This run uses the ASAP7 PDK with modified .lib files. The gates' delay, capacitance and power values were changed, so the results differ from those of the original ASAP7. The other PDK files (.lef, .gds, wire RC) are unchanged.

===== src/rtl/wb_stage_if.sv =====
// MEM-to-WB bundle for the RV32I writeback stage.
// MEM drives it through master; WB consumes it through slave.
interface wb_stage_if;
   logic        i_valid_MEM;
   logic        i_reg_write_MEM;
   logic [1:0]  i_result_src_MEM;
   logic [2:0]  i_funct3_MEM;
   logic [31:0] i_alu_result_MEM;
   logic [31:0] i_data_MEM;
   logic [11:7] i_addr_des_MEM;
   logic [31:0] i_pc_plus4_MEM;

   modport master (
      output i_valid_MEM,
      output i_reg_write_MEM,
      output i_result_src_MEM,
      output i_funct3_MEM,
      output i_alu_result_MEM,
      output i_data_MEM,
      output i_addr_des_MEM,
      output i_pc_plus4_MEM
   );

   modport slave (
      input i_valid_MEM,
      input i_reg_write_MEM,
      input i_result_src_MEM,
      input i_funct3_MEM,
      input i_alu_result_MEM,
      input i_data_MEM,
      input i_addr_des_MEM,
      input i_pc_plus4_MEM
   );
endinterface


===== src/rtl/wb_stage.sv =====
// RV32I writeback stage: MEM/WB register, load extraction,
// result select, register-file write port and instret counter.
module wb_stage #(
   parameter int CNT_W       = 64,
   parameter bit EN_MISALIGN = 1'b1
) (
   input  logic             i_clk,
   input  logic             i_rst_n,
   wb_stage_if.slave        mem,
   input  logic             i_stall,
   input  logic             i_flush,
   output logic [31:0]      o_result_WB,
   output logic [11:7]      o_addr_des_WB,
   output logic             o_reg_write_WB,
   output logic             o_valid_WB,
   output logic             o_misaligned_WB,
   output logic [CNT_W-1:0] o_instret
);

   logic             r_valid;
   logic             r_reg_write;
   logic [1:0]       r_result_src;
   logic [2:0]       r_funct3;
   logic [31:0]      r_alu;
   logic [31:0]      r_data;
   logic [11:7]      r_rd;
   logic [31:0]      r_pc4;
   logic [CNT_W-1:0] r_instret;

   logic [1:0]       w_off;
   logic [7:0]       w_byte;
   logic [15:0]      w_half;
   logic [31:0]      w_load;
   logic             w_mis_raw;
   logic             w_mis;
   logic [31:0]      w_result;
   logic             w_retire;

   always_ff @(posedge i_clk or negedge i_rst_n) begin
      if (!i_rst_n) begin
         r_valid      <= 1'b0;
         r_reg_write  <= 1'b0;
         r_result_src <= 2'b00;
         r_funct3     <= 3'b000;
         r_alu        <= 32'h0;
         r_data       <= 32'h0;
         r_rd         <= 5'd0;
         r_pc4        <= 32'h0;
      end else begin
         priority case (1'b1)
            i_flush: begin
               r_valid      <= 1'b0;
               r_reg_write  <= 1'b0;
               r_result_src <= 2'b00;
               r_funct3     <= 3'b000;
               r_alu        <= 32'h0;
               r_data       <= 32'h0;
               r_rd         <= 5'd0;
               r_pc4        <= 32'h0;
            end
            i_stall: ;
            default: begin
               r_valid      <= mem.i_valid_MEM;
               r_reg_write  <= mem.i_reg_write_MEM;
               r_result_src <= mem.i_result_src_MEM;
               r_funct3     <= mem.i_funct3_MEM;
               r_alu        <= mem.i_alu_result_MEM;
               r_data       <= mem.i_data_MEM;
               r_rd         <= mem.i_addr_des_MEM;
               r_pc4        <= mem.i_pc_plus4_MEM;
            end
         endcase
      end
   end

   // A flushed-while-stalled entry is still leaving WB, so it retires.
   assign w_retire = r_valid & (~i_stall | i_flush);

   always_ff @(posedge i_clk or negedge i_rst_n) begin
      if (!i_rst_n)
         r_instret <= '0;
      else if (w_retire)
         r_instret <= r_instret + {{(CNT_W-1){1'b0}}, 1'b1};
   end

   assign w_off  = r_alu[1:0];
   assign w_half = r_alu[1] ? r_data[31:16] : r_data[15:0];

   always_comb begin
      w_byte = r_data[7:0];
      unique case (w_off)
         2'd0: w_byte = r_data[7:0];
         2'd1: w_byte = r_data[15:8];
         2'd2: w_byte = r_data[23:16];
         2'd3: w_byte = r_data[31:24];
      endcase
   end

   always_comb begin
      w_load    = 32'h0;
      w_mis_raw = 1'b0;
      case (r_funct3)
         3'b000: w_load = {{24{w_byte[7]}}, w_byte};
         3'b100: w_load = {24'h0, w_byte};
         3'b001: begin
            w_load    = {{16{w_half[15]}}, w_half};
            w_mis_raw = w_off[0];
         end
         3'b101: begin
            w_load    = {16'h0, w_half};
            w_mis_raw = w_off[0];
         end
         3'b010: begin
            w_load    = r_data;
            w_mis_raw = (w_off != 2'b00);
         end
         default: begin
            w_load    = 32'h0;
            w_mis_raw = 1'b1;
         end
      endcase
   end

   assign w_mis = EN_MISALIGN
                & (r_result_src == 2'b01)
                & w_mis_raw;

   always_comb begin
      w_result = 32'h0;
      case (r_result_src)
         2'b00:   w_result = r_alu;
         2'b01:   w_result = w_load;
         2'b10:   w_result = r_pc4;
         default: w_result = 32'h0;
      endcase
   end

   assign o_result_WB     = w_result;
   assign o_addr_des_WB   = r_rd;
   assign o_valid_WB      = r_valid;
   assign o_misaligned_WB = r_valid & w_mis;
   assign o_reg_write_WB  = r_reg_write & r_valid
                          & (r_rd != 5'd0) & ~w_mis;
   assign o_instret       = r_instret;

endmodule


===== src/flat_wrapper.sv =====
// flat-port wrapper written by rule: the top's interface ports become plain ports
module wb_stage_flat 
#(
   parameter int CNT_W       = 64,
   parameter bit EN_MISALIGN = 1'b1
)
  (i_clk, i_rst_n, i_stall, i_flush, o_result_WB, o_addr_des_WB, o_reg_write_WB, o_valid_WB, o_misaligned_WB, o_instret, mem_i_valid_MEM, mem_i_reg_write_MEM, mem_i_result_src_MEM, mem_i_funct3_MEM, mem_i_alu_result_MEM, mem_i_data_MEM, mem_i_addr_des_MEM, mem_i_pc_plus4_MEM);
  wb_stage_if mem_i ();
  input  logic i_clk;
  input  logic i_rst_n;
  input  logic i_stall;
  input  logic i_flush;
  output logic [31:0] o_result_WB;
  output logic [11:7] o_addr_des_WB;
  output logic o_reg_write_WB;
  output logic o_valid_WB;
  output logic o_misaligned_WB;
  output logic [CNT_W-1:0] o_instret;
  input wire logic [$bits(mem_i.i_valid_MEM)-1:0] mem_i_valid_MEM;
  input wire logic [$bits(mem_i.i_reg_write_MEM)-1:0] mem_i_reg_write_MEM;
  input wire logic [$bits(mem_i.i_result_src_MEM)-1:0] mem_i_result_src_MEM;
  input wire logic [$bits(mem_i.i_funct3_MEM)-1:0] mem_i_funct3_MEM;
  input wire logic [$bits(mem_i.i_alu_result_MEM)-1:0] mem_i_alu_result_MEM;
  input wire logic [$bits(mem_i.i_data_MEM)-1:0] mem_i_data_MEM;
  input wire logic [$bits(mem_i.i_addr_des_MEM)-1:0] mem_i_addr_des_MEM;
  input wire logic [$bits(mem_i.i_pc_plus4_MEM)-1:0] mem_i_pc_plus4_MEM;
  assign mem_i.i_valid_MEM = mem_i_valid_MEM;
  assign mem_i.i_reg_write_MEM = mem_i_reg_write_MEM;
  assign mem_i.i_result_src_MEM = mem_i_result_src_MEM;
  assign mem_i.i_funct3_MEM = mem_i_funct3_MEM;
  assign mem_i.i_alu_result_MEM = mem_i_alu_result_MEM;
  assign mem_i.i_data_MEM = mem_i_data_MEM;
  assign mem_i.i_addr_des_MEM = mem_i_addr_des_MEM;
  assign mem_i.i_pc_plus4_MEM = mem_i_pc_plus4_MEM;
  wb_stage #(.CNT_W(CNT_W), .EN_MISALIGN(EN_MISALIGN)) u_core (.i_clk(i_clk), .i_rst_n(i_rst_n), .mem(mem_i), .i_stall(i_stall), .i_flush(i_flush), .o_result_WB(o_result_WB), .o_addr_des_WB(o_addr_des_WB), .o_reg_write_WB(o_reg_write_WB), .o_valid_WB(o_valid_WB), .o_misaligned_WB(o_misaligned_WB), .o_instret(o_instret));
endmodule

===== config.mk =====
export PLATFORM = asap7
export DESIGN_NAME = wb_stage_flat
export DESIGN_NICKNAME = d
export VERILOG_FILES = /design/src/rtl/wb_stage_if.sv /design/src/rtl/wb_stage.sv /design/src/flat_wrapper.sv
export SDC_FILE = /design/constraint.sdc
export NUM_CORES = 1
export LEC_CHECK = 0
export ABC_CLOCK_PERIOD_IN_PS = 880
export BUFFER_PORTS_ARGS = -buffer_cell BUFx2_ASAP7_75t_R
export CORE_UTILIZATION = 50
export CORNER = WC
export CTS_BUF_LIST = BUFx4_ASAP7_75t_R BUFx8_ASAP7_75t_R BUFx16f_ASAP7_75t_R
export CTS_CLUSTER_SIZE = 8
export DETAILED_ROUTE_END_ITERATION = 7
export PLACE_DENSITY = 0.77
export SLEW_MARGIN = 25
export SYNTH_ARGS = -nofsm -noshare
export SYNTH_HDL_FRONTEND = slang
export SYNTH_SLANG_ARGS = --single-unit
export WC_NLDM_LIB_FILES = /design/modified/asap7sc7p5t_AO_RVT_SS_nldm_211120.lib /design/modified/asap7sc7p5t_INVBUF_RVT_SS_nldm_220122.lib /design/modified/asap7sc7p5t_OA_RVT_SS_nldm_211120.lib /design/modified/asap7sc7p5t_SIMPLE_RVT_SS_nldm_211120.lib /design/modified/asap7sc7p5t_SEQ_RVT_SS_nldm_220123.lib

===== constraint.sdc =====
# times in ps, capacitances in fF
create_clock -name i_clk -period 880 [get_ports i_clk]
set_input_delay 0 -clock i_clk [delete_from_list [all_inputs] [get_ports i_clk]]
set_output_delay 0 -clock i_clk [all_outputs]
set_load 10 [all_outputs]

===== asap7_excerpts/config.mk =====
# Some lines of asap7/config.mk
# A value set with ?= is a default, which the design's own settings replace.
export DONT_USE_CELLS          = *x1p*_ASAP7* *xp*_ASAP7*
export DONT_USE_CELLS          += SDF* ICG*
export IO_PLACER_H             ?= M4
export IO_PLACER_V             ?= M5
export MIN_ROUTING_LAYER       ?= M2
export MIN_CLK_ROUTING_LAYER   ?= M4
export MAX_ROUTING_LAYER       ?= M7

===== asap7_excerpts/tech.lef =====
# Some lines of asap7/lef/asap7_tech_1x_201209.lef
LAYER M2
  TYPE ROUTING ;
  DIRECTION HORIZONTAL ;
  WIDTH 0.018 ;
  PITCH 0.045 0.036 ;
END M2
LAYER M3
  TYPE ROUTING ;
  DIRECTION VERTICAL ;
  PITCH 0.036 ;
  WIDTH 0.018 ;
END M3
LAYER M4
  TYPE ROUTING ;
  DIRECTION HORIZONTAL ;
  PITCH 0.048 ;
  WIDTH 0.024 ;
END M4
LAYER M5
  TYPE ROUTING ;
  DIRECTION VERTICAL ;
  PITCH 0.048 ;
  WIDTH 0.024 ;
END M5
LAYER M6
  TYPE ROUTING ;
  DIRECTION HORIZONTAL ;
  PITCH 0.064 ;
  WIDTH 0.032 ;
END M6
LAYER M7
  TYPE ROUTING ;
  DIRECTION VERTICAL ;
  PITCH 0.064 ;
  WIDTH 0.032 ;
  TYPE ROUTING ;
  DIRECTION VERTICAL ;
END M7
# Some lines of asap7/lef/asap7sc7p5t_28_R_1x_220121a.lef
SITE asap7sc7p5t
  CLASS CORE ;
  SIZE 0.054 BY 0.270 ;
END asap7sc7p5t

===== asap7_excerpts/setRC.tcl =====
# Some lines of asap7/setRC.tcl
# kohm/um and fF/um, for estimates until the routed wires are extracted.
set_layer_rc -layer M2 -resistance 4.62311E-02 -capacitance 1.84542E-01
set_layer_rc -layer M3 -resistance 3.63251E-02 -capacitance 1.53955E-01
set_layer_rc -layer M4 -resistance 2.03083E-02 -capacitance 1.89434E-01
set_layer_rc -layer M5 -resistance 1.93005E-02 -capacitance 1.71593E-01
set_layer_rc -layer M6 -resistance 1.18619E-02 -capacitance 1.76146E-01
set_layer_rc -layer M7 -resistance 1.25311E-02 -capacitance 1.47030E-01
set_wire_rc -signal -resistance 3.23151E-02 -capacitance 1.73323E-01
set_wire_rc -clock -resistance 5.13971E-02 -capacitance 1.44549E-01

===== asap7_excerpts/modified/cells.lib =====
/* modified .lib: these are not the original PDK's values */
/* Excerpt of the modified library that the flow read. It holds, for a selection of cell families,
   the type with the most total area after synthesis (run 1). Some cells of the worst setup path
   after synthesis (run 1) are included. Some of that path's arcs have their delay table, with only
   the index points near the path's slews and loads. Of an arc's conditions, only those that set its
   delay on the path are kept. Further tables are examples, with their first few index points only.
   Units and nominal conditions, the same in each file, are given once. Other cells, attributes and
   tables are omitted. */
/* /design/modified/asap7sc7p5t_AO_RVT_SS_nldm_211120.lib (modified) */
library (asap7sc7p5t_AO_RVT_SS_nldm_211120) {
  delay_model : table_lookup;
  capacitive_load_unit (1,ff);
  leakage_power_unit : "1pW";
  time_unit : "1ps";
  voltage_unit : "1V";
  nom_voltage : 0.63;
  lu_table_template (delay_template_7x7_x1) {
    variable_1 : input_net_transition;
    variable_2 : total_output_net_capacitance;
  }
  power_lut_template (power_template_7x7_x1) {
    variable_1 : input_transition_time;
    variable_2 : total_output_net_capacitance;
  }
  cell (AO21x1_ASAP7_75t_R) {
    area : 0.08748;
    leakage_power () {
      value : 829.696;
    }
    pin (Y) {
      direction : output;
      function : "(A1 * A2) + (B)";
      timing () {
        related_pin : "A2";
        timing_sense : positive_unate;
        timing_type : combinational;
        cell_fall (delay_template_7x7_x1) {
          index_1 ("10, 20, 40");
          index_2 ("5.76, 11.52");
          values ( \
            "97.5539, 145.771", \
            "102.545, 150.789", \
            "112.252, 160.503" \
          );
        }
      }
      internal_power () {
        related_pin : "B";
        when : "(!A1 * !A2)";
        rise_power (power_template_7x7_x1) {
          index_1 ("5, 10, 20");
          index_2 ("0.72, 1.44, 2.88");
          values ( \
            "0.108163, 0.111712, 0.114423", \
            "0.10503, 0.108716, 0.111684", \
            "0.0992696, 0.102531, 0.106223" \
          );
        }
      }
    }
    pin (A1) {
      direction : input;
      capacitance : 0.648278;
      rise_capacitance : 0.648278;
      fall_capacitance : 0.638896;
    }
    pin (A2) {
      direction : input;
      capacitance : 0.665598;
      rise_capacitance : 0.665298;
      fall_capacitance : 0.665598;
    }
    pin (B) {
      direction : input;
      capacitance : 0.666718;
      rise_capacitance : 0.66193;
      fall_capacitance : 0.666718;
    }
  }
}
/* /design/modified/asap7sc7p5t_INVBUF_RVT_SS_nldm_220122.lib (modified) */
library (asap7sc7p5t_INVBUF_RVT_SS_nldm_211120) {
  lu_table_template (delay_template_7x7_x1) {
    variable_1 : input_net_transition;
    variable_2 : total_output_net_capacitance;
  }
  cell (BUFx2_ASAP7_75t_R) {
    area : 0.0729;
    leakage_power () {
      value : 1263.55;
    }
    pin (Y) {
      direction : output;
      function : "A";
    }
    pin (A) {
      direction : input;
      capacitance : 0.552085;
      rise_capacitance : 0.552085;
      fall_capacitance : 0.551949;
    }
  }
  cell (BUFx4f_ASAP7_75t_R) {
    area : 0.11664;
    pin (Y) {
      direction : output;
      function : "A";
      timing () {
        related_pin : "A";
        timing_sense : positive_unate;
        timing_type : combinational;
        cell_rise (delay_template_7x7_x1) {
          index_1 ("80, 160, 320");
          index_2 ("5.76, 11.52, 23.04");
          values ( \
            "79.6262, 94.9789, 124.764", \
            "101.332, 116.957, 146.549", \
            "131.006, 147.16, 176.696" \
          );
        }
      }
    }
    pin (A) {
      direction : input;
      capacitance : 1.03399;
      rise_capacitance : 1.03399;
      fall_capacitance : 1.03312;
    }
  }
  cell (INVx1_ASAP7_75t_R) {
    area : 0.04374;
    leakage_power () {
      value : 572.798;
    }
    pin (Y) {
      direction : output;
      function : "!A";
      timing () {
        related_pin : "A";
        timing_sense : negative_unate;
        timing_type : combinational;
        cell_fall (delay_template_7x7_x1) {
          index_1 ("160, 320");
          index_2 ("1.44, 2.88");
          values ( \
            "55.7146, 76.3173", \
            "75.5649, 104.512" \
          );
        }
      }
    }
    pin (A) {
      direction : input;
      capacitance : 0.654006;
      rise_capacitance : 0.654006;
      fall_capacitance : 0.653267;
    }
  }
}
/* /design/modified/asap7sc7p5t_OA_RVT_SS_nldm_211120.lib (modified) */
library (asap7sc7p5t_OA_RVT_SS_nldm_211120) {
  lu_table_template (delay_template_7x7_x1) {
    variable_1 : input_net_transition;
    variable_2 : total_output_net_capacitance;
  }
  cell (OA211x2_ASAP7_75t_R) {
    area : 0.11664;
    pin (Y) {
      direction : output;
      function : "(A1 * B * C) + (A2 * B * C)";
      timing () {
        related_pin : "C";
        timing_sense : positive_unate;
        timing_type : combinational;
        when : "(A1 * A2 * B)";
        cell_fall (delay_template_7x7_x1) {
          index_1 ("20, 40, 80");
          index_2 ("1.44, 2.88");
          values ( \
            "72.9095, 80.523", \
            "81.8911, 89.4618", \
            "100.11, 107.585" \
          );
        }
      }
    }
    pin (A1) {
      direction : input;
      capacitance : 0.533971;
      rise_capacitance : 0.531064;
      fall_capacitance : 0.533971;
    }
    pin (A2) {
      direction : input;
      capacitance : 0.568056;
      rise_capacitance : 0.568056;
      fall_capacitance : 0.567525;
    }
    pin (B) {
      direction : input;
      capacitance : 0.430632;
      rise_capacitance : 0.430632;
      fall_capacitance : 0.424723;
    }
    pin (C) {
      direction : input;
      capacitance : 0.442684;
      rise_capacitance : 0.442684;
      fall_capacitance : 0.434557;
    }
  }
  cell (OAI21x1_ASAP7_75t_R) {
    area : 0.11664;
    leakage_power () {
      value : 1431.91;
    }
    pin (Y) {
      direction : output;
      function : "(!A1 * !A2) + (!B)";
    }
    pin (A1) {
      direction : input;
      capacitance : 1.21332;
      rise_capacitance : 1.21332;
      fall_capacitance : 1.20181;
    }
    pin (A2) {
      direction : input;
      capacitance : 1.03175;
      rise_capacitance : 1.03175;
      fall_capacitance : 1.02955;
    }
    pin (B) {
      direction : input;
      capacitance : 1.37772;
      rise_capacitance : 1.37664;
      fall_capacitance : 1.37772;
    }
  }
}
/* /design/modified/asap7sc7p5t_SIMPLE_RVT_SS_nldm_211120.lib (modified) */
library (asap7sc7p5t_SIMPLE_RVT_SS_nldm_211120) {
  lu_table_template (delay_template_7x7_x1) {
    variable_1 : input_net_transition;
    variable_2 : total_output_net_capacitance;
  }
  power_lut_template (power_template_7x7_x1) {
    variable_1 : input_transition_time;
    variable_2 : total_output_net_capacitance;
  }
  cell (AND2x2_ASAP7_75t_R) {
    area : 0.08748;
    leakage_power () {
      value : 1739.01;
    }
    pin (Y) {
      direction : output;
      function : "(A * B)";
      timing () {
        related_pin : "A";
        timing_sense : positive_unate;
        timing_type : combinational;
        cell_rise (delay_template_7x7_x1) {
          index_1 ("5, 10, 20");
          index_2 ("1.44, 2.88");
          values ( \
            "34.5646, 41.4951", \
            "36.3063, 43.2335", \
            "39.5062, 46.4117" \
          );
        }
      }
      internal_power () {
        related_pin : "B";
        rise_power (power_template_7x7_x1) {
          index_1 ("5, 10, 20");
          index_2 ("1.44, 2.88, 5.76");
          values ( \
            "0.13746, 0.143449, 0.148768", \
            "0.135778, 0.141371, 0.146836", \
            "0.132263, 0.137443, 0.142603" \
          );
        }
      }
    }
    pin (A) {
      direction : input;
      capacitance : 0.456446;
      rise_capacitance : 0.456446;
      fall_capacitance : 0.445897;
    }
    pin (B) {
      direction : input;
      capacitance : 0.500196;
      rise_capacitance : 0.499686;
      fall_capacitance : 0.500196;
    }
  }
  cell (NAND2x1_ASAP7_75t_R) {
    area : 0.08748;
    leakage_power () {
      value : 571.144;
    }
    pin (Y) {
      direction : output;
      function : "(!A) + (!B)";
      timing () {
        related_pin : "B";
        timing_sense : negative_unate;
        timing_type : combinational;
        cell_rise (delay_template_7x7_x1) {
          index_1 ("80, 160, 320");
          index_2 ("2.88, 5.76");
          values ( \
            "93.6734, 129.556", \
            "127.329, 176.548", \
            "172.204, 239.924" \
          );
        }
      }
    }
    pin (A) {
      direction : input;
      capacitance : 1.02664;
      rise_capacitance : 1.02664;
      fall_capacitance : 0.990586;
    }
    pin (B) {
      direction : input;
      capacitance : 1.02613;
      rise_capacitance : 1.02603;
      fall_capacitance : 1.02613;
    }
  }
  cell (NOR2x1_ASAP7_75t_R) {
    area : 0.08748;
    leakage_power () {
      value : 879.144;
    }
    pin (Y) {
      direction : output;
      function : "(!A * !B)";
    }
    pin (A) {
      direction : input;
      capacitance : 1.07183;
      rise_capacitance : 1.04092;
      fall_capacitance : 1.07183;
    }
    pin (B) {
      direction : input;
      capacitance : 1.08945;
      rise_capacitance : 1.08945;
      fall_capacitance : 1.08748;
    }
  }
  cell (NOR2x2_ASAP7_75t_R) {
    area : 0.1458;
    pin (Y) {
      direction : output;
      function : "(!A * !B)";
      timing () {
        related_pin : "A";
        timing_sense : negative_unate;
        timing_type : combinational;
        cell_rise (delay_template_7x7_x1) {
          index_1 ("20, 40, 80, 160");
          index_2 ("5.76, 11.52");
          values ( \
            "43.8237, 68.8399", \
            "50.8652, 75.8585", \
            "61.9632, 89.8086", \
            "76.1023, 110.413" \
          );
        }
      }
    }
    pin (A) {
      direction : input;
      capacitance : 2.06355;
      rise_capacitance : 2.00474;
      fall_capacitance : 2.06355;
    }
    pin (B) {
      direction : input;
      capacitance : 2.19703;
      rise_capacitance : 2.19703;
      fall_capacitance : 2.19416;
    }
  }
  cell (OR4x1_ASAP7_75t_R) {
    area : 0.10206;
    leakage_power () {
      value : 1105.26;
    }
    pin (Y) {
      direction : output;
      function : "(A) + (B) + (C) + (D)";
      timing () {
        related_pin : "A";
        timing_sense : positive_unate;
        timing_type : combinational;
        cell_rise (delay_template_7x7_x1) {
          index_1 ("5, 10");
          index_2 ("0.72, 1.44, 2.88");
          values ( \
            "25.7132, 32.2222, 44.692", \
            "28.2128, 34.723, 47.2608" \
          );
        }
      }
    }
    pin (A) {
      direction : input;
      capacitance : 0.770043;
      rise_capacitance : 0.770043;
      fall_capacitance : 0.766126;
    }
    pin (B) {
      direction : input;
      capacitance : 0.708733;
      rise_capacitance : 0.699839;
      fall_capacitance : 0.708733;
    }
    pin (C) {
      direction : input;
      capacitance : 0.703136;
      rise_capacitance : 0.692146;
      fall_capacitance : 0.703136;
    }
    pin (D) {
      direction : input;
      capacitance : 0.729675;
      rise_capacitance : 0.716254;
      fall_capacitance : 0.729675;
    }
  }
  cell (TIEHIx1_ASAP7_75t_R) {
    area : 0.04374;
    leakage_power () {
      value : 0.58683;
    }
    pin (H) {
      direction : output;
      function : "1";
    }
  }
  cell (XNOR2x2_ASAP7_75t_R) {
    area : 0.16038;
    leakage_power () {
      value : 2853.57;
    }
    pin (Y) {
      direction : output;
      function : "(A * B) + (!A * !B)";
      timing () {
        related_pin : "A";
        timing_sense : positive_unate;
        timing_type : combinational;
        when : "B";
        cell_rise (delay_template_7x7_x1) {
          index_1 ("5, 10, 20");
          index_2 ("1.44, 2.88, 5.76");
          values ( \
            "43.505, 51.5338, 65.4063", \
            "45.3105, 53.3421, 67.216", \
            "48.8689, 56.8859, 70.764" \
          );
        }
      }
    }
    pin (A) {
      direction : input;
      capacitance : 1.11872;
      rise_capacitance : 1.11771;
      fall_capacitance : 1.11872;
    }
    pin (B) {
      direction : input;
      capacitance : 1.0649;
      rise_capacitance : 1.0649;
      fall_capacitance : 0.959324;
    }
  }
}
/* /design/modified/asap7sc7p5t_SEQ_RVT_SS_nldm_220123.lib (modified) */
library (asap7sc7p5t_SEQ_RVT_SS_nldm_220123) {
  lu_table_template (delay_template_7x7) {
    variable_1 : input_net_transition;
    variable_2 : total_output_net_capacitance;
  }
  power_lut_template (passive_power_template_7x1) {
    variable_1 : input_transition_time;
  }
  cell (DFFASRHQNx1_ASAP7_75t_R) {
    area : 0.37908;
    leakage_power () {
      value : 2482.72;
    }
    pin (QN) {
      direction : output;
      function : "IQN";
      timing () {
        related_pin : "CLK";
        timing_sense : non_unate;
        timing_type : rising_edge;
        cell_fall (delay_template_7x7) {
          index_1 ("5, 10, 20");
          index_2 ("1.44, 2.88, 5.76");
          values ( \
            "124.681, 144.413, 172.977", \
            "127.257, 146.992, 175.538", \
            "132.369, 152.112, 180.669" \
          );
        }
      }
    }
    pin (CLK) {
      direction : input;
      capacitance : 0.47738;
      rise_capacitance : 0.47738;
      fall_capacitance : 0.476736;
      internal_power () {
        when : "(!D * !RESETN * !SETN * !QN)";
        rise_power (passive_power_template_7x1) {
          index_1 ("5, 10");
          values ( \
            "0.231372, 0.229659" \
          );
        }
      }
    }
    pin (D) {
      direction : input;
      capacitance : 0.580592;
      rise_capacitance : 0.580592;
      fall_capacitance : 0.573862;
    }
    pin (RESETN) {
      direction : input;
      capacitance : 0.774428;
      rise_capacitance : 0.774428;
      fall_capacitance : 0.771173;
    }
    pin (SETN) {
      direction : input;
      capacitance : 1.12905;
      rise_capacitance : 1.12905;
      fall_capacitance : 1.12849;
    }
    ff (IQN,IQNN) {
      clear : "!SETN";
      clocked_on : "CLK";
      next_state : "!D";
      preset : "!RESETN";
    }
  }
}

(results with the modified .lib)
== The excerpt's cells in the synthesized netlist (run 1) ==
{| class="wikitable"
|+ Instances and area
! cell type !! number !! total area (um^2)
|-
| DFFASRHQNx1 || 172 || 65.202
|-
| AND2x2 || 181 || 15.834
|-
| AO21x1 || 141 || 12.335
|-
| NOR2x1 || 76 || 6.648
|-
| INVx1 || 121 || 5.293
|-
| XNOR2x2 || 29 || 4.651
|-
| BUFx2 || 58 || 4.228
|-
| OAI21x1 || 33 || 3.849
|-
| OR4x1 || 36 || 3.674
|-
| NAND2x1 || 33 || 2.887
|-
| OA211x2 || 20 || 2.333
|-
| NOR2x2 || 1 || 0.146
|-
| BUFx4f || 1 || 0.117
|-
| TIEHIx1 || 1 || 0.044
|-
| other types (17) || 140 || 15.251
|-
| total || 1,043 || 142.490
|}

== Slew, load and delay along the worst setup path after synthesis (run 1) ==
OpenSTA, ideal clock, no wires.

* Kind: register -> output
* Clock arrival at the launching flip-flop: 0.0 ps

{| class="wikitable"
|+ Arcs
! cell type !! timing arc !! transitions !! input transition (ps) !! load capacitance (fF) !! cell delay (ps)
|-
| DFFASRHQNx1 || CLK -> QN || rise -> fall || 0.0 || 4.12 || 154.1
|-
| NAND2x1 || B -> Y || fall -> rise || 99.6 || 5.72 || 140.5
|-
| INVx1 || A -> Y || rise -> fall || 183.9 || 1.76 || 63.5
|-
| OA211x2 || C -> Y || fall -> fall || 72.2 || 0.64 || 92.4
|-
| BUFx3 || A -> Y || fall -> fall || 25.1 || 7.60 || 69.6
|-
| NOR2x2 || A -> Y || fall -> rise || 51.1 || 9.29 || 69.8
|-
| BUFx4f || A -> Y || rise -> rise || 102.7 || 13.77 || 107.0
|-
| OAI21x1 || B -> Y || rise -> fall || 88.7 || 0.67 || 34.4
|-
| AO21x1 || A2 -> Y || fall -> fall || 38.9 || 10.00 || 147.2
|}

* Data arrival time: 878.5 ps
* Required time: 880.0 ps
* Setup slack: 1.5 ps

(results with the modified .lib)
==> results.md, run 1 <==
* Fin. Hold Viols at 0
* DRT Pass-1 Iters at 4
* Share of layout cells above drive strength 1 at 56.95%
* Switch share at 37.89%
* Gr usage total at 13.14%
* Synth top area cells: DFFASRHQNx1, AND2x2, AO21x1
* Routability cong. at 0.6329
* Critical path type: reg -> out
* Final Slew Violations at 0
* Clock Latency Late Sink at 281 ps
* Sequential power share at 30.6%
* Final worst setup slack at -177.8 ps
* Worst Setup EP: o_result_WB[30]
* MaxCap Viol Count at 0
* Routed Antenna Nets at 0
* Critical path endpoint category: primary output
* Die X at 18.88 um
* Antenna Cells at 0
* Worst R2R Start: u_core.o_instret[5]
* Crit path DAT at 1058 ps
* P per Cell Area at 2460 mW/mm^2
* Die height at 18.88 um
* Post-synth top cells: AND2x2, DFFASRHQNx1, AO21x1
* Clock slew at reported path FFs at approximately 44 ps
* Crit path max fanout at 6
* CTS tree: built
* Most common cell in the netlist: AND2x2
* Cell internal pwr at 0.0003407 W
* FMAX at 945.4 MHz
* Switching pwr at roughly 0.00021 W
* Status: finished with violations
* Leading area contributor after synthesis: DFFASRHQNx1
* Largest net degree at the start of global routing at 75
* Num CTS Buffers at 17
* DRT iter0 DRCs at 400
* Die Area at 356.5 um^2
* R2R depth at 6
* # fillers at 1148
* Req. time, crit path at 880 ps
* Clock Sinks at 172
* Clock Path Buffers at 2
* Vias at 14460
* Worst-margin pin slew at 265.9 ps
* First-pass GRT wire length at 6030 um
* Seq cells post-synth at around 170
* Max IR drop VDD at 0.001625 V
* Nets at 2141
* Via density at 6.677
* WL per Instance at 2.138 um
* Cell Area, Synth at about 140 um^2
* H-tree Lvls at 4
* R2r setup slk at 17 ps
* Tot Pwr at around 0.00055 W
* FF-to-FF End: u_core.o_instret[61]
* IO buf count at 215
* Top-area cell type share of the netlist area at 45.76%
* Core Box Area at 282.0 um^2
* Clock share of power at 34.0%
* Sequential share of the synthesized area at 45.76%
* Synth Warn # at 1
* Synth cell types at 31
* CP startpoint kind: flop
* Leakage at 1855 nW
* RSZ-0062 raised after global routing: yes
* Post-route DRC at 0
* Final WL at between 4000 and 5000 um
* Gate power share at 35.4%
* Setup-failing EPs final at 34
* Mapped Cells at 1043
* Failing checks: setup timing
* Post-synth ARST share at 100.0%
* I/O pin total at 216
* Area delta synth->final at 57.39%
* CTS root buf: BUFx4
* Top FF cell, synth: DFFASRHQNx1
* Avg Cell Area, Syn at 0.1366 um^2
* Placement Rows at 62
* Max-slew headroom at about 17%
* Hold Slack at 17.46 ps
* Vias in the first global route at between 10000 and 15000
* HPWL Detailed at 2566 um
* Minimum clock period at 1058 ps
* Hold Path Class: in -> reg
* CP Launch Point: u_core.r_funct3[0]
* Skew final at about 18 ps
* Initial core utilization at 50.52%
* Final worst-path cycle share at 120.2%
* Remaining Overflow, GRT at 0
[worst min path at each step]
stage / start / end / slack, ps / depth (start not counted)
2_1_floorplan: i_rst_n / u_core.o_addr_des_WB[10] / -39 / 0
3_3_place_gp: i_rst_n / u_core.r_alu[22] / 55 / 1
3_5_place_dp: i_rst_n / u_core.r_alu[19] / 57 / 1
4_1_cts: mem_i_pc_plus4_MEM[17] / u_core.r_pc4[17] / -194 / 3
5_1_grt: mem_i_alu_result_MEM[11] / u_core.r_alu[11] / 12 / 7
6_report: mem_i_alu_result_MEM[11] / u_core.r_alu[11] / 17 / 7
[registers in the layout, summed over array words and instances (netlist names), 2 cells and up]
| register | count |
|---|---|
| u_core.o_instret | 64 |
| u_core.r_alu | 32 |
| u_core.r_data | 32 |
| u_core.r_pc4 | 32 |
| u_core.o_addr_des_WB | 5 |
| u_core.r_funct3 | 3 |
| u_core.r_result_src | 2 |
[layout by cell type, fill, tap and decap left out, drive strengths merged, types with 14 or more instances in the layout]
| cell type | n |
|---|---|
| AND2 | 181 |
| AO21 | 141 |
| AO32 | 15 |
| BUF | 879 |
| DFFASRHQN | 172 |
| INV | 130 |
| NAND2 | 34 |
| NOR2 | 77 |
| OA21 | 21 |
| OA211 | 20 |
| OAI21 | 33 |
| OR2 | 14 |
| OR3 | 37 |
| OR4 | 37 |
| TIEHI | 172 |
| XNOR2 | 31 |
[area by class of cell]
| type | instances | area (um^2) | area share [%] |
|---|---|---|---|
| clock buffers | 23 | 6.284 | 2.802 |
| well taps | 124 | 3.616 | 1.612 |
| clock inverters | 9 | 0.6998 | 0.3121 |
| flip-flops and latches | 172 | 65.20 | 29.07 |
| multi-input cells | 689 | 67.52 | 30.11 |
| inverters | 121 | 5.424 | 2.418 |
| tie cells | 172 | 7.523 | 3.355 |
| repair buffers | 856 | 68.00 | 30.32 |
[logic make-up (layout without fill, tap and decap cells)]
kind of cell,after synthesis,in the layout,share of synthesized area (%)
XOR/XNOR,31,31,3.510
AO/OA/AOI/OAI,258,258,18.51
AND/OR/NAND/NOR,400,400,25.37
flip-flops,172,172,45.76
other,1,172,0.03070
buffers and inverters,181,1009,6.825
[critical path, cell delays in order (launching register included)]
cell	delay, ps
DFFASRHQNx1	182
NAND2x1	88
INVx1	54
OA211x2	102
NOR2x2	38
BUFx6f	62
BUFx12f	54
OAI21x1	29
AO21x1	91
BUFx6f	72
[metrics by stage]
step                area [um^2]  TNS, ps  cells  setup slack (ps)  utilization, %
floorplan                 150.0        0   1214             1.503               -
global placement          169.7        0   1550             28.31           60.17
CTS                       203.5    -4611   1917            -157.3           72.16
finish                    224.3    -4751   2166            -177.8           79.52
global route              224.3    -5439   2166            -201.0           79.52
detailed placement        170.5   -51.03   1554            -14.49           60.46
[power by group through the flow]
stage	clock, W	combinational [W]	sequential (W)
after global routing	0.000195	0.000201	0.000169
final	0.000188	0.000195	0.000169
after global placement	0	0.000151	0.000172
after floorplan	0	0.000117	0.000174
after CTS	0.000188	0.000174	0.000168
after detailed placement	0	0.000152	0.000173
[per-layer routing]
layer | wire length (um) | global-route usage (%) | part of all wire, %
M2 | 1343 | 28.08 | 29
M3 | 2416 | 27.74 | 52
M4 | 633 | 3.967 | 14
M5 | 237 | 4.513 | 5.1
M6 | 0 | 0 | 0
M7 | 0 | 0 | 0
[timing repair]
| action | CTS | global route |
|---|---|---|
| pin swaps | 5 | 5 |
| hold buffers | 323 | 232 |
| setup buffers | 8 | 7 |
| endpoints found under the setup margin | 34 | 35 |
| hold endpoints to repair | 248 | 111 |
No activity file was read; power rests on OpenSTA's default activity.
==> run 2: changes to the inputs <==
--- a/config.mk
+++ b/config.mk
@@ -5,14 +5,14 @@
 export SDC_FILE = /design/constraint.sdc
 export NUM_CORES = 1
 export LEC_CHECK = 0
-export ABC_CLOCK_PERIOD_IN_PS = 880
+export ABC_CLOCK_PERIOD_IN_PS = 1040
 export BUFFER_PORTS_ARGS = -buffer_cell BUFx2_ASAP7_75t_R
-export CORE_UTILIZATION = 50
+export CORE_UTILIZATION = 46
 export CORNER = WC
 export CTS_BUF_LIST = BUFx4_ASAP7_75t_R BUFx8_ASAP7_75t_R BUFx16f_ASAP7_75t_R
 export CTS_CLUSTER_SIZE = 8
 export DETAILED_ROUTE_END_ITERATION = 7
-export PLACE_DENSITY = 0.77
+export PLACE_DENSITY = 0.7
 export SLEW_MARGIN = 25
 export SYNTH_ARGS = -nofsm -noshare
 export SYNTH_HDL_FRONTEND = slang
==> constraint.sdc (replaced) <==
# times in ps, capacitances in fF
create_clock -name i_clk -period 1040 [get_ports i_clk]
set_input_delay 0 -clock i_clk [delete_from_list [all_inputs] [get_ports i_clk]]
set_output_delay 0 -clock i_clk [all_outputs]
set_load 10 [all_outputs]
(results with the modified .lib)
==> run 2 against run 1 <==
The run now ends clean. Clock power fell by 11%. Clock skew rose by 1.3 ps. Count of clock-buffer cells in the layout did not move. Flip-flop and latch count did not move. Sequential share of layout area rose by 0.44 points. Sequential power fell by 14%. Hold slack improved by 1.7 ps. Die area rose by 7.8%. Non-clock buffer count fell by 42. Design area fell by 1.5%. Global-route usage fell by 1.4 points. Highest routed layer unchanged.
==> results.md, run 2 (synthesized netlist as in run 1, its figures left out) <==
* Placement Rows at 64 (+3.2%)
* CTS tree: built
* Slowest CP cell: DFFASRHQNx1
* Largest net degree at the start of global routing at 73 (-2.7%)
* Fin. Hold Viols at 0 (unchanged)
* Area delta synth->final at 55.06%
* Leakage at 1809 nW (-2.4%)
* Routability cong. at 0.5715 (-9.7%)
* Crit path max fanout at 14 (+8)
* Final Util at 72.86% (-6.7 points)
* Num CTS Buffers at 17 (unchanged)
* Critical path buffers and inverters at 3 (-1)
* CTS root buf: BUFx4
* Req. time, crit path at 1040 ps (+160 ps)
* Most frequent cells in the layout: BUFx2, AND2x2, DFFASRHQNx1, TIEHIx1, AO21x1
* IO buf count at 215 (unchanged)
* Critical path type: reg -> out
* Via density at 6.454 (-3.3%)
* First-pass GRT wire length at 5815 um (-3.6%)
* # fillers at 1486 (+29%)
* Share of layout cells above drive strength 1 at 55.95% (-1.0 points)
* Die Area at 384.2 um^2 (+7.8%)
* HPWL Detailed at 2544 um (-0.87%)
* M3 Track Usage GR at 24.50% (-3.2 points)
* I/O pin total at 216 (unchanged)
* WL per Instance at 1.976 um (-7.6%)
* Vias at 13730 (-5.0%)
* Skew final at 19.67 ps (+1.250 ps)
* Clock Latency Late Sink at 282 ps (about the same)
* Critical path endpoint category: primary output
* Remaining Overflow, GRT at 0 (unchanged)
* Largest register FFs at 64 (unchanged)
* Commonest non-fill, non-tap cell in the layout: BUFx2
* DP Area at 167.0 um^2 (-2.1%)
* P per Cell Area at 2126 mW/mm^2 (-14%)
* Routed Antenna Nets at 0 (unchanged)
* Clock Path Buffers at 2 (unchanged)
* Antenna Cells at 0 (unchanged)
* Vias in the first global route at 11540 (-5.3%)
* Die height at 19.60 um (+3.8%)
* Max IR drop VDD at 0.001399 V (-14%)
* FMAX at 970.6 MHz
* Crit path max-delay family: buffers and inverters
* MaxCap Viol Count at 0 (unchanged)
* M2 GRT Util at 26.77% (-1.3 points)
* Hold Path Class: in -> async
* CP startpoint kind: flop
* Nets at 2099 (-2.0%)
* Final worst-path cycle share at 99.07%
* Die X at 19.60 um (+3.8%)
* Worst-margin pin slew at 263.7 ps (-2.167 ps)
* DRT iter0 DRCs at 303 (-24%)
* Global route hottest layer: M2
* H-tree Lvls at 4 (unchanged)
* CP Cell Sequence: BUFx3 -> AND2x2 -> AOI21x1 -> BUFx6f -> NOR2x1 -> OR4x1 -> AO32x1 -> BUFx2
* RSZ-0062 raised after global routing: yes
* Clock Sinks at 172 (unchanged)
* Crit path DAT at 1030 ps (-27 ps)
* Gr usage total at 11.78% (-1.4 points)
* Crit path largest cell delay at 169 ps (-13 ps)
* Max-slew headroom at 17.59% (+0.68 points)
* Status: finished, final reports clean
* Final Slew Violations at 0 (unchanged)
* Final WL at 4204 um (-9.2%)
* M4 Use GR at 3.236% (-0.73 points)
* Post-route DRC at 0 (unchanged)
* Final instance area at 220.9 um^2 (-1.5%)
* Core Box Area at 303.3 um^2 (+7.5%)
* Minimum clock period at 1030 ps
* Setup-failing EPs final at 0 (-100%)
* Initial core utilization at 46.99% (-3.5 points)
* Setup_tns at 0 ps (+4751 ps)
* DRT Pass-1 Iters at 4 (unchanged)
* Clock slew at reported path FFs at 44 ps (about the same)
==> run 2: cell types whose count changed in the layout (fill, tap and decap cells not counted), sizes merged <==
cell | previous run | this run
BUF | 879 | 837
==> run 2: metal layers <==
metal / vias to the layer above / wire [um]
M2: 7329 / 1363
M3: 1078 / 2180
M5: 0 / 168
M7: - / 0
M6: 0 / 0
M4: 162 / 491
M1: 5165 / -
==> run 2: layout make-up <==
class	instances	area, um^2	area share, %
Inverter	121	5.380	2.435
Timing Repair Buffer	814	64.02	28.98
Multi-Input combinational cell	689	67.53	30.57
Clock buffer	23	6.794	3.075
Sequential cell	172	65.20	29.51
Tap cell	128	3.732	1.689
Tie cell	172	7.523	3.405
Clock inverter	9	0.7582	0.3431
==> run 2: repair_timing <==
| action | CTS | global route |
|---|---|---|
| endpoints found under the hold margin | 285 | 139 |
| hold buffers | 314 | 239 |
| cloned | 0 | 0 |
| setup endpoints to repair | 31 | 30 |
| pin swaps | 2 | 3 |
| setup buffers | 6 | 13 |
==> run 2: worst paths after layout <==
| path | slack [ps] | end | start | depth (start not counted) |
|---|---|---|---|---|
| max | 10 | o_result_WB[7] | u_core.r_funct3[1] | 8 |
| min | 19 | u_core.r_alu[18] | i_rst_n | 8 |
| max reg2reg | 119 | u_core.o_instret[61] | u_core.o_instret[15] | 6 |
| min reg2reg | 151 | u_core.o_instret[53] | u_core.o_instret[53] | 1 |
| max in group asynchronous | 775 | u_core.r_pc4[29] | i_rst_n | 10 |
| min in group i_clk | 28 | u_core.r_pc4[4] | mem_i_pc_plus4_MEM[4] | 8 |
==> run 2: metrics by stage <==
step / worst slack, ps / hold slack, ps / instances / total power, W
floorplan: 161.5 / -39.26 / 1214 / 0.0002459
global placement: 150.6 / 42.40 / 1513 / 0.0002708
detailed placement: 141.5 / 41.92 / 1513 / 0.0002716
CTS: -0.4571 / -195.4 / 1865 / 0.0004534
global route: -20.98 / 18.86 / 2128 / 0.0004825
finish: 9.685 / 19.18 / 2128 / 0.0004696
==> run 2: worst min-delay path, cell delays in order <==
cell and delay (ps):
BUFx2 30, BUFx2 39, BUFx2 40, BUFx2 42, BUFx8 50, BUFx2 42
BUFx8 55, BUFx8 64
==> run 2: report_power, final <==
part	total, W	internal, W	leakage [nW]	switching (W)
logic	0.000155	0.0000655	1470	0.0000883
clock network	0.000168	0.0000955	109	0.0000727
registers	0.000146	0.000131	232	0.0000147
==> run 3: changes to the inputs <==
--- a/config.mk
+++ b/config.mk
@@ -6,13 +6,13 @@
 export NUM_CORES = 1
 export LEC_CHECK = 0
 export ABC_CLOCK_PERIOD_IN_PS = 1040
-export BUFFER_PORTS_ARGS = -buffer_cell BUFx2_ASAP7_75t_R
 export CORE_UTILIZATION = 46
 export CORNER = WC
 export CTS_BUF_LIST = BUFx4_ASAP7_75t_R BUFx8_ASAP7_75t_R BUFx16f_ASAP7_75t_R
 export CTS_CLUSTER_SIZE = 8
 export DETAILED_ROUTE_END_ITERATION = 7
-export PLACE_DENSITY = 0.7
+export DONT_BUFFER_PORTS = 1
+export REMOVE_ABC_BUFFERS = 1
 export SLEW_MARGIN = 25
 export SYNTH_ARGS = -nofsm -noshare
 export SYNTH_HDL_FRONTEND = slang
(results with the modified .lib)
==> run 3 against run 2 <==
The flow now finishes with violations (hold timing, setup timing). Count of clock-buffer cells in the layout up 1. Utilization down 2.2 points. Hold slack worse by 120 ps. Die area unchanged. Combinational power about the same. Total power up 0.92%. Largest power group unchanged. Clock skew down 1.3 ps. Design area down 3.0%. Highest routed layer is now M7. Setup slack worse by 19 ps. Flip-flop and latch count unchanged. Critical endpoint is now o_result_WB[24].
==> results.md, run 3 (synthesized netlist as in run 1, its figures left out) <==
* M4 WL at 490 um (-0.20%)
* M2 Wirelength at 1430 um (+4.9%)
* Clock Latency Late Sink at 284 ps (+2 ps)
* Final Util at 70.64% (-2.2 points)
* Switching pwr at 0.0001744 W (-0.75%)
* Vias at 13390 (-2.5%)
* Clock Path Buffers at 2 (unchanged)
* Failing checks: hold timing, setup timing
* H-tree Lvls at 4 (unchanged)
* Largest net degree at the start of global routing at 173 (+140%)
* Final WL at 4186 um (-0.43%)
* Sequential power share at 30.7% (-0.4 points)
* Req. time, crit path at 1040 ps (about the same)
* Skew final at 18.33 ps (-1.335 ps)
* Share of layout cells above drive strength 1 at 54.01% (-1.9 points)
* Final worst-path cycle share at 100.9% (+1.9 points)
* Fin. Hold Viols at 89 (+89)
* Die Area at 384.2 um^2 (unchanged)
* Register area at 65.20 um^2 (unchanged)
* FMAX at 952.7 MHz (-1.8%)
* Setup-failing EPs final at 7 (+7)
* Routability cong. at 0.5758 (+0.75%)
* Initial core utilization at 46.99% (unchanged)
* Leakage at 1787 nW (-1.3%)
* Gr usage total at 11.04% (-0.74 points)
* Area delta synth->final at 50.35%
* DRT Pass-1 Iters at 4 (unchanged)
* Nets at 1984 (-5.5%)
* Final instance area at 214.2 um^2 (-3.0%)
* Area of the multi-input gates at 67.71 um^2 (+0.26%)
* CP startpoint kind: flop
* CTS root buf: BUFx4
* Remaining Overflow, GRT at 0 (unchanged)
* Crit path max fanout at 16 (+2)
* Hold Slack at -104.7 ps (-123.8 ps)
* Final worst setup slack at -9.646 ps (-19.33 ps)
* Status: finished with violations
* Vias in the first global route at 10370 (-10%)
* Gate power share at 32.5% (-0.6 points)
* Worst-margin pin slew at 267.0 ps (+3.288 ps)
* IO buf count at 0 (-100%)
* Max IR drop VDD at 0.001363 V (-2.5%)
* Clock Sinks at 172 (unchanged)
* P per Cell Area at 2212 mW/mm^2 (+4.1%)
* Largest register FFs at 64 (unchanged)
* Via density at 6.652 (+3.1%)
* DRT iter0 DRCs at 273 (-9.9%)
* I/O pin total at 216 (unchanged)
* Antenna Cells at 0 (unchanged)
* CTS tree: built
* WL M3 at 2085 um (-4.4%)
* Commonest non-fill, non-tap cell in the layout: BUFx2
* DP Area at 154.7 um^2 (-7.3%)
* MaxCap Viol Count at 0 (unchanged)
* Core Box Area at 303.3 um^2 (unchanged)
* Hold Path Class: in -> reg
* Die X at 19.60 um (unchanged)
* CP Launch Point: u_core.r_alu[1]
* First-pass GRT wire length at 5387 um (-7.4%)
* Routed Antenna Nets at 0 (unchanged)
* Most frequent cells in the layout: BUFx2, AND2x2, DFFASRHQNx1, TIEHIx1, AO21x1
* Die height at 19.60 um (unchanged)
* Critical path endpoint category: primary output
* Crit path DAT at 1050 ps (+19 ps)
* Cell internal pwr at 0.0002978 W (+1.9%)
* Num CTS Buffers at 17 (unchanged)
* Critical path type: reg -> out
* Post-route DRC at 0 (unchanged)
* Clock share of power at 36.8% (+1.0 points)
* Tot Pwr at 0.0004740 W (+0.92%)
* HP Start: mem_i_data_MEM[27]
* # fillers at 1485 (-0.067%)
* RSZ-0062 raised after global routing: yes
* Clock slew at reported path FFs at 44 ps (about the same)
* Max-slew headroom at 16.56% (-1.0 points)
* Placement Rows at 64 (unchanged)
* Minimum clock period at 1050 ps (+19.33 ps)
* Worst R2R Start: u_core.o_instret[14]
* Final Slew Violations at 0 (unchanged)
* HPWL Detailed at 2284 um (-10%)
* Switch share at 36.79% (-0.62 points)
* WL per Instance at 2.079 um (+5.3%)
==> run 3: path summary, 6_finish.rpt <==
kind	slack, ps	cells past startpoint	end
setup / recovery	-10	10	o_result_WB[24]
hold / removal	-105	5	u_core.r_data[27]
setup reg to reg	106	6	u_core.o_instret[61]
hold reg to reg	152	1	u_core.o_instret[53]
max in group asynchronous	872	7	u_core.r_pc4[12]
min in group asynchronous	-73	6	u_core.o_instret[51]
==> run 3: repair_timing <==
action                                  in CTS  in global routing
endpoints found under the setup margin      29                 31
pin swaps                                    3                  2
hold endpoints to repair                   314                181
setup buffers                                8                  4
hold buffers                               276                336
==> run 3: layout make-up <==
class	count	share of cell area, %
Clock buffer	24	3.423
Inverter	121	2.545
Multi-Input combinational cell	689	31.60
Tie cell	172	3.512
Sequential cell	172	30.43
Clock inverter	8	0.2858
Timing Repair Buffer	699	26.45
Tap cell	128	1.742
==> run 3: through the flow <==
step	std cells	setup TNS (ps)	setup WS [ps]
2_1_floorplan	1154	-73416	-626.2
3_3_place_gp	1314	0	143.3
3_5_place_dp	1336	0	117.4
4_1_cts	1651	-19.36	-3.776
5_1_grt	2013	-742.7	-51.00
6_report	2013	-38.93	-9.646
==> run 3: power groups by stage <==
stage | Clock (W) | Combinational (W) | Sequential, W
after floorplan | 0 | 0.000101 | 0.000149
after global placement | 0 | 0.000106 | 0.000149
after detailed placement | 0 | 0.000110 | 0.000149
after CTS | 0.000176 | 0.000131 | 0.000146
after global routing | 0.000181 | 0.000159 | 0.000147
final | 0.000174 | 0.000154 | 0.000146
==> run 3: worst max-delay path: stages, from the launching register on <==
cell and delay [ps]:
DFFASRHQNx1 137, BUFx3 69, BUFx6f 49, NAND2x2 25
OA211x2 81, OA211x2 85, NOR2x2 39, BUFx24 81
OAI21x1 33, AO21x1 81, BUFx6f 72
==> run 3: per-layer routing <==
layer | share of wire [%] | track usage [%] | up-vias
M7 | 0.024 | 0 | -
M6 | 0 | 0 | 2
M5 | 4.3 | 3.802 | 2
M4 | 12 | 4.067 | 174
M3 | 50 | 20.75 | 1018
M2 | 34 | 25.92 | 7261
M1 | - | - | 4934
